$ cat config.mk
export PLATFORM = ihp-sg13g2
export DESIGN_NAME = serialize_lanes_flat
export DESIGN_NICKNAME = d
export VERILOG_FILES = /design/src/rtl/serialize_lanes_if.sv /design/src/rtl/serialize_lanes.sv /design/src/flat_wrapper.sv
export SDC_FILE = /design/constraint.sdc
export NUM_CORES = 1
export LEC_CHECK = 0
export BUFFER_PORTS_ARGS = -buffer_cell sg13g2_buf_2
export CAP_MARGIN = 5
export CORE_MARGIN = 20
export CORE_UTILIZATION = 59
export DETAILED_ROUTE_END_ITERATION = 8
export GPL_TIMING_DRIVEN = 0
export PLACE_DENSITY = 0.95
export SLEW_MARGIN = 20
export SYNTH_ARGS = -nofsm -noshare
export SYNTH_HDL_FRONTEND = slang
export SYNTH_SLANG_ARGS = --single-unit
export TNS_END_PERCENT = 30
$ cat constraint.sdc
create_clock -name clk -period 3.2 [get_ports clk]
set_clock_uncertainty 0.2 [all_clocks]
set_input_delay 0.48 -clock clk [delete_from_list [all_inputs] [get_ports clk]]
set_output_delay 0.48 -clock clk [all_outputs]
set_load 0.01 [all_outputs]
$ cat src/rtl/serialize_lanes_if.sv
// Handshake bundle for serialize_lanes: a wide word input (din_*) and a
// narrow one-lane-per-beat output (dout_*).
// master: upstream producer / downstream consumer side (drives din_*, dout_ready)
// slave : the serializer itself
interface serialize_lanes_if #(
  parameter int LANES = 4,
  parameter int W     = 8
);
  localparam int CW = $clog2(LANES + 1);

  logic               din_valid;
  logic               din_ready;
  logic [LANES*W-1:0] din_data;
  logic [CW-1:0]      din_active;
  logic               dout_valid;
  logic               dout_ready;
  logic [W-1:0]       dout_data;
  logic               dout_last;

  modport master (
    output din_valid, din_data, din_active, dout_ready,
    input  din_ready, dout_valid, dout_data, dout_last
  );

  modport slave (
    input  din_valid, din_data, din_active, dout_ready,
    output din_ready, dout_valid, dout_data, dout_last
  );
endinterface

$ cat src/rtl/serialize_lanes.sv
// serialize_lanes: accepts a word of LANES packed lanes plus an active-lane
// count, then emits lanes one per cycle, flagging the final one with dout_last.
// A word arriving on the last-lane handshake is loaded with no bubble.
// Optional build macro SERIALIZE_LANES_MSB_FIRST_EN: emit lanes k-1 down to 0
// instead of 0 up to k-1.
module serialize_lanes #(
  parameter int LANES = 4,
  parameter int W     = 8
) (
  input  logic               clk,
  input  logic               rst,
  serialize_lanes_if.slave   s
);
  localparam int CW = $clog2(LANES + 1);
  localparam int IW = $clog2(LANES);

  typedef enum logic {IDLE = 1'b0, SEND = 1'b1} state_e;

  state_e                    state_q;
  logic [LANES-1:0][W-1:0]   data_q;
  logic [IW-1:0]             idx_q;
  logic [CW-1:0]             cnt_q;

  logic [CW-1:0]             act_cl;
  logic [CW-1:0]             act_m1;
  logic [IW-1:0]             start_idx;
  logic                      last_hs;
  logic                      din_hs;

  // Clamp the requested lane count and derive the first lane to emit.
  always_comb begin
    act_cl = (s.din_active > CW'(LANES)) ? CW'(LANES) : s.din_active;
    act_m1 = act_cl - CW'(1);
`ifdef SERIALIZE_LANES_MSB_FIRST_EN
    start_idx = act_m1[IW-1:0];
`else
    start_idx = '0;
`endif
  end

  // Last lane leaving this cycle frees the holding register for a new word,
  // so din_ready follows dout_ready combinationally in that case.
  assign last_hs     = (state_q == SEND) && s.dout_ready && (cnt_q == CW'(1));
  assign s.din_ready = !rst && ((state_q == IDLE) || last_hs);
  assign din_hs      = s.din_valid && s.din_ready;

  // Outputs come straight from held state, so they are stable under stall.
  assign s.dout_valid = (state_q == SEND);
  assign s.dout_data  = (state_q == SEND) ? data_q[idx_q] : '0;
  assign s.dout_last  = (state_q == SEND) && (cnt_q == CW'(1));

  // Serializer FSM: load on accept, step one lane per output handshake.
  always_ff @(posedge clk) begin
    if (rst) begin
      state_q <= IDLE;
      data_q  <= '0;
      idx_q   <= '0;
      cnt_q   <= '0;
    end else begin
      case (state_q)
        IDLE: begin
          // A zero-lane word is accepted and dropped.
          if (din_hs && act_cl != '0) begin
            state_q <= SEND;
            data_q  <= s.din_data;
            idx_q   <= start_idx;
            cnt_q   <= act_cl;
          end
        end
        SEND: begin
          if (s.dout_ready) begin
            if (cnt_q == CW'(1)) begin
              if (din_hs && act_cl != '0) begin
                data_q <= s.din_data;
                idx_q  <= start_idx;
                cnt_q  <= act_cl;
              end else begin
                state_q <= IDLE;
                cnt_q   <= '0;
              end
            end else begin
`ifdef SERIALIZE_LANES_MSB_FIRST_EN
              idx_q <= idx_q - IW'(1);
`else
              idx_q <= idx_q + IW'(1);
`endif
              cnt_q <= cnt_q - CW'(1);
            end
          end
        end
        default: state_q <= IDLE;
      endcase
    end
  end
endmodule

$ cat src/flat_wrapper.sv
// flat-port wrapper written by rule: the top's interface ports become plain ports
module serialize_lanes_flat 
#(
  parameter int LANES = 4,
  parameter int W     = 8
)
  (clk, rst, s_din_valid, s_din_data, s_din_active, s_dout_ready, s_din_ready, s_dout_valid, s_dout_data, s_dout_last);
  serialize_lanes_if #(.LANES(LANES), .W(W)) s_i ();
  input  logic clk;
  input  logic rst;
  input wire logic [$bits(s_i.din_valid)-1:0] s_din_valid;
  input wire logic [$bits(s_i.din_data)-1:0] s_din_data;
  input wire logic [$bits(s_i.din_active)-1:0] s_din_active;
  input wire logic [$bits(s_i.dout_ready)-1:0] s_dout_ready;
  output wire logic [$bits(s_i.din_ready)-1:0] s_din_ready;
  output wire logic [$bits(s_i.dout_valid)-1:0] s_dout_valid;
  output wire logic [$bits(s_i.dout_data)-1:0] s_dout_data;
  output wire logic [$bits(s_i.dout_last)-1:0] s_dout_last;
  assign s_i.din_valid = s_din_valid;
  assign s_i.din_data = s_din_data;
  assign s_i.din_active = s_din_active;
  assign s_i.dout_ready = s_dout_ready;
  assign s_din_ready = s_i.din_ready;
  assign s_dout_valid = s_i.dout_valid;
  assign s_dout_data = s_i.dout_data;
  assign s_dout_last = s_i.dout_last;
  serialize_lanes #(.LANES(LANES), .W(W)) u_core (.clk(clk), .rst(rst), .s(s_i));
endmodule
==> flow_metrics.py <==
metrics = {
    "synthesis": {
        "yosys_register_bits": 38,
        "synth.avg_cell_area_um2": 17.5,
        "yosys.area.top_type": "dfrbpq_1",
        "syn_area_um2": 3690,
        "netlist-cell-type-count": 28,
        "synthFlopType": "dfrbpq_1",
        "ys_warn_count": 1,
        "synth_cells": 211,
        "ys_seq_area_frac": 0.504,
        "synth_area_leaders": "dfrbpq_1, o21ai_1, mux4_1",
        "synth_top_area_share": 0.504,
    },
    "place": {
        "place_hpwl_um": 6430,
        "portBuffers": 49,
        "gp_congestion": 0.496,
    },
    "setup_path": {
        "crit_arrival_ns": 1.41,
        "start_kind": "primary input",
        "crit_slowest_cell": "buf_1",
        "crit_type": "primary input to primary output",
        "r2r_slack_ns": 1.63,
        "cp_num_buf_inv": 5,
        "critPathMaxStageDelay_ns": 0.20,
        "crit_family": "buffers and inverters",
        "cp_max_fo": 8,
        "crit_chain": "buf_2 > nand2_1 > o21ai_1 > buf_2 > buf_2 > buf_1 > nor2b_1 > buf_2",
        "crit_required_ns": 2.52,
        "worst_path_most_repeated_cell": "buf_2",
        "end_kind": "primary output",
    },
    "global_route": {
        "grt_pass1_wl_um": 13200,
        "overflow": 0,
        "grt_pass1_vias": 1790,
        "gr-usage-all-layers": 0.0893,
        "grt_start_max_net_pins": 9,
        "antenna_found_initial": 0,
    },
    "cts": {
        "clock_sinks": 38,
        "postCtsSetupRepairBufs": 0,
        "hold_buffers": 0,
        "cts_tree": "done",
        "htree_levels": 3,
        "ctsRootBufferMaster": "buf_4",
        "cts-resized-gates": 0,
        "cts_made_buffers": 9,
        "clkLatencyLatePin_ns": 0.22,
        "path_clk_slew_ns": 0.04,
        "clock_path_buffers": 2,
    },
    "route": {
        "num_vias": 1903,
        "wl_per_cell_um": 27.6,
        "drt-total-wl_um": 8820,
        "vias_per_cell": 5.95,
        "drt_first_pass_iters": 4,
        "ant_nets": 0,
        "drt-initial-drc-count": 149,
        "route.detailed.drc": 0,
    },
    "timing": {
        "fin_crit_ns": 2.09,
        "finalHoldViolCount": 0,
        "setup_viol": 0,
        "slew_headroom": 0.874,
        "tns_ns": 0,
        "slew_violations": 0,
        "period_share": 0.652,
        "worst_slew_pin_slew_ns": 0.316,
        "drv_fanout": 0,
        "rsz0062_at_grt": "false",
        "fmax_mhz": 479,
    },
    "final_layout": {
        "fin_util": 0.778,
        "finalNetCount": 359,
        "antenna_cells": 0,
        "area_growth_pct": 25.5,
        "fillers": 245,
        "drive_gt1_frac": 0.219,
    },
    "die": {
        "start_util": 0.620,
        "core_area_um2": 5950,
        "pin_count": 50,
        "fp-row-count": 20,
        "num_tap_cells": 0,
        "die_w_um": 119,
        "die_area_um2": 14200,
        "die_y_um": 119,
    },
    "min_path": {
        "min_path_type": "flip-flop to flip-flop",
    },
    "power_and_ir_drop": {
        "peakVddDrop_mv": 1.63,
        "power_density_nw_per_um2": 224,
        "leakage_nw": 113,
    },
    "run_status": {
        "status": "complete, no violations",
    },
    "job": {
        "maxCapViolCount": 0,
    },
}
-- path summary, 6_finish.rpt --
| path | from | to | cells after the start |
|---|---|---|---|
| worst min register to register | u_core.data_q[27] | u_core.data_q[27] | 2 |
| worst min-delay path | u_core.data_q[27] | u_core.data_q[27] | 2 |
| worst max register to register | u_core.cnt_q[2] | u_core.data_q[19] | 8 |
| worst max-delay path | s_dout_ready | s_din_ready | 8 |
-- tightest hold or removal path: stages, from the launching register on --
cell and delay (ns):
dfrbpq_1 0.19, inv_1 0.03, o21ai_1 0.05
-- flip-flops by register name (all words and copies together), names as in the netlist --
| register | count |
|---|---|
| u_core.s.dout_valid | 1 |
| u_core.data_q | 32 |
| u_core.idx_q | 2 |
| u_core.cnt_q | 3 |
-- layout by cell type, fill, tap and decap left out --
cell type	instances
tiehi	38
nand2b_1	1
a221oi_1	2
mux2_1	2
a22oi_1	1
buf_2	54
or3_1	1
a21oi_1	5
buf_4	9
dfrbpq_1	38
buf_8	1
nor2b_1	2
buf_16	3
nor4_1	1
inv_1	40
o21ai_1	37
nor3_2	2
and3_1	1
nand3_1	33
and2_1	9
a21o_2	1
nor3_1	2
mux4_1	8
a21o_1	1
nor2_1	6
or2_1	1
buf_1	17
xnor2_1	1
nand2_1	3
-- through the flow --
stage	worst slack [ns]	hold slack [ns]	cell area [um^2]	std cells	total power [W]
after global placement	1.31	0.0869	4400	297	0.000812
after global routing	1.05	0.118	4630	320	0.00107
final	1.11	0.103	4630	320	0.00104
after CTS	1.11	0.104	4630	320	0.00104
after detailed placement	1.13	0.0917	4490	309	0.000824
after floorplan	1.52	0.0758	3960	248	0.000777
-- logic make-up after synthesis --
family / after synthesis / share of synthesized area
other cells: 1 / 0.00197
compound gates: 47 / 0.121
mux: 10 / 0.0924
buf+inv: 52 / 0.121
simple gates: 62 / 0.154
flops: 38 / 0.504
xor+xnor: 1 / 0.00393
-- power by group --
part	internal, W	switching (W)	total, W
logic	0.0000623	0.0000686	0.000131
clock network	0.000105	0.000111	0.000216
registers	0.000680	0.0000127	0.000692
-- area by class of cell --
class	instances	area, um^2	area share
Sequential cell	38	1860	0.402
Multi-Input combinational cell	120	1370	0.297
Timing Repair Buffer	61	532	0.115
Tie cell	38	276	0.0595
Buffer	14	241	0.0521
Inverter	38	207	0.0447
Clock buffer	9	131	0.0282
Clock inverter	2	10.9	0.00235
-- routing by layer --
layer   part of all wire  vias up  wire [um]  GRT usage
Metal1                 -      932          -          -
Metal2              0.55      831       4820      0.270
Metal4              0.11        2        949    0.00581
Metal5            0.0017        -         15          0
Metal3              0.34      138       3040      0.105
-- synth_stat cells, types with 2 or more instances --
| library cell | instances |
|---|---|
| a221oi_1 | 2 |
| buf_16 | 3 |
| nor3_2 | 2 |
| inv_1 | 38 |
| and2_1 | 9 |
| nand3_1 | 33 |
| buf_2 | 5 |
| nor2_1 | 6 |
| nor3_1 | 2 |
| dfrbpq_1 | 38 |
| a21oi_1 | 5 |
| nand2_1 | 3 |
| o21ai_1 | 37 |
| buf_1 | 5 |
| nor2b_1 | 2 |
| mux4_1 | 8 |
| mux2_1 | 2 |
Power figures use the tool's default switching activity.
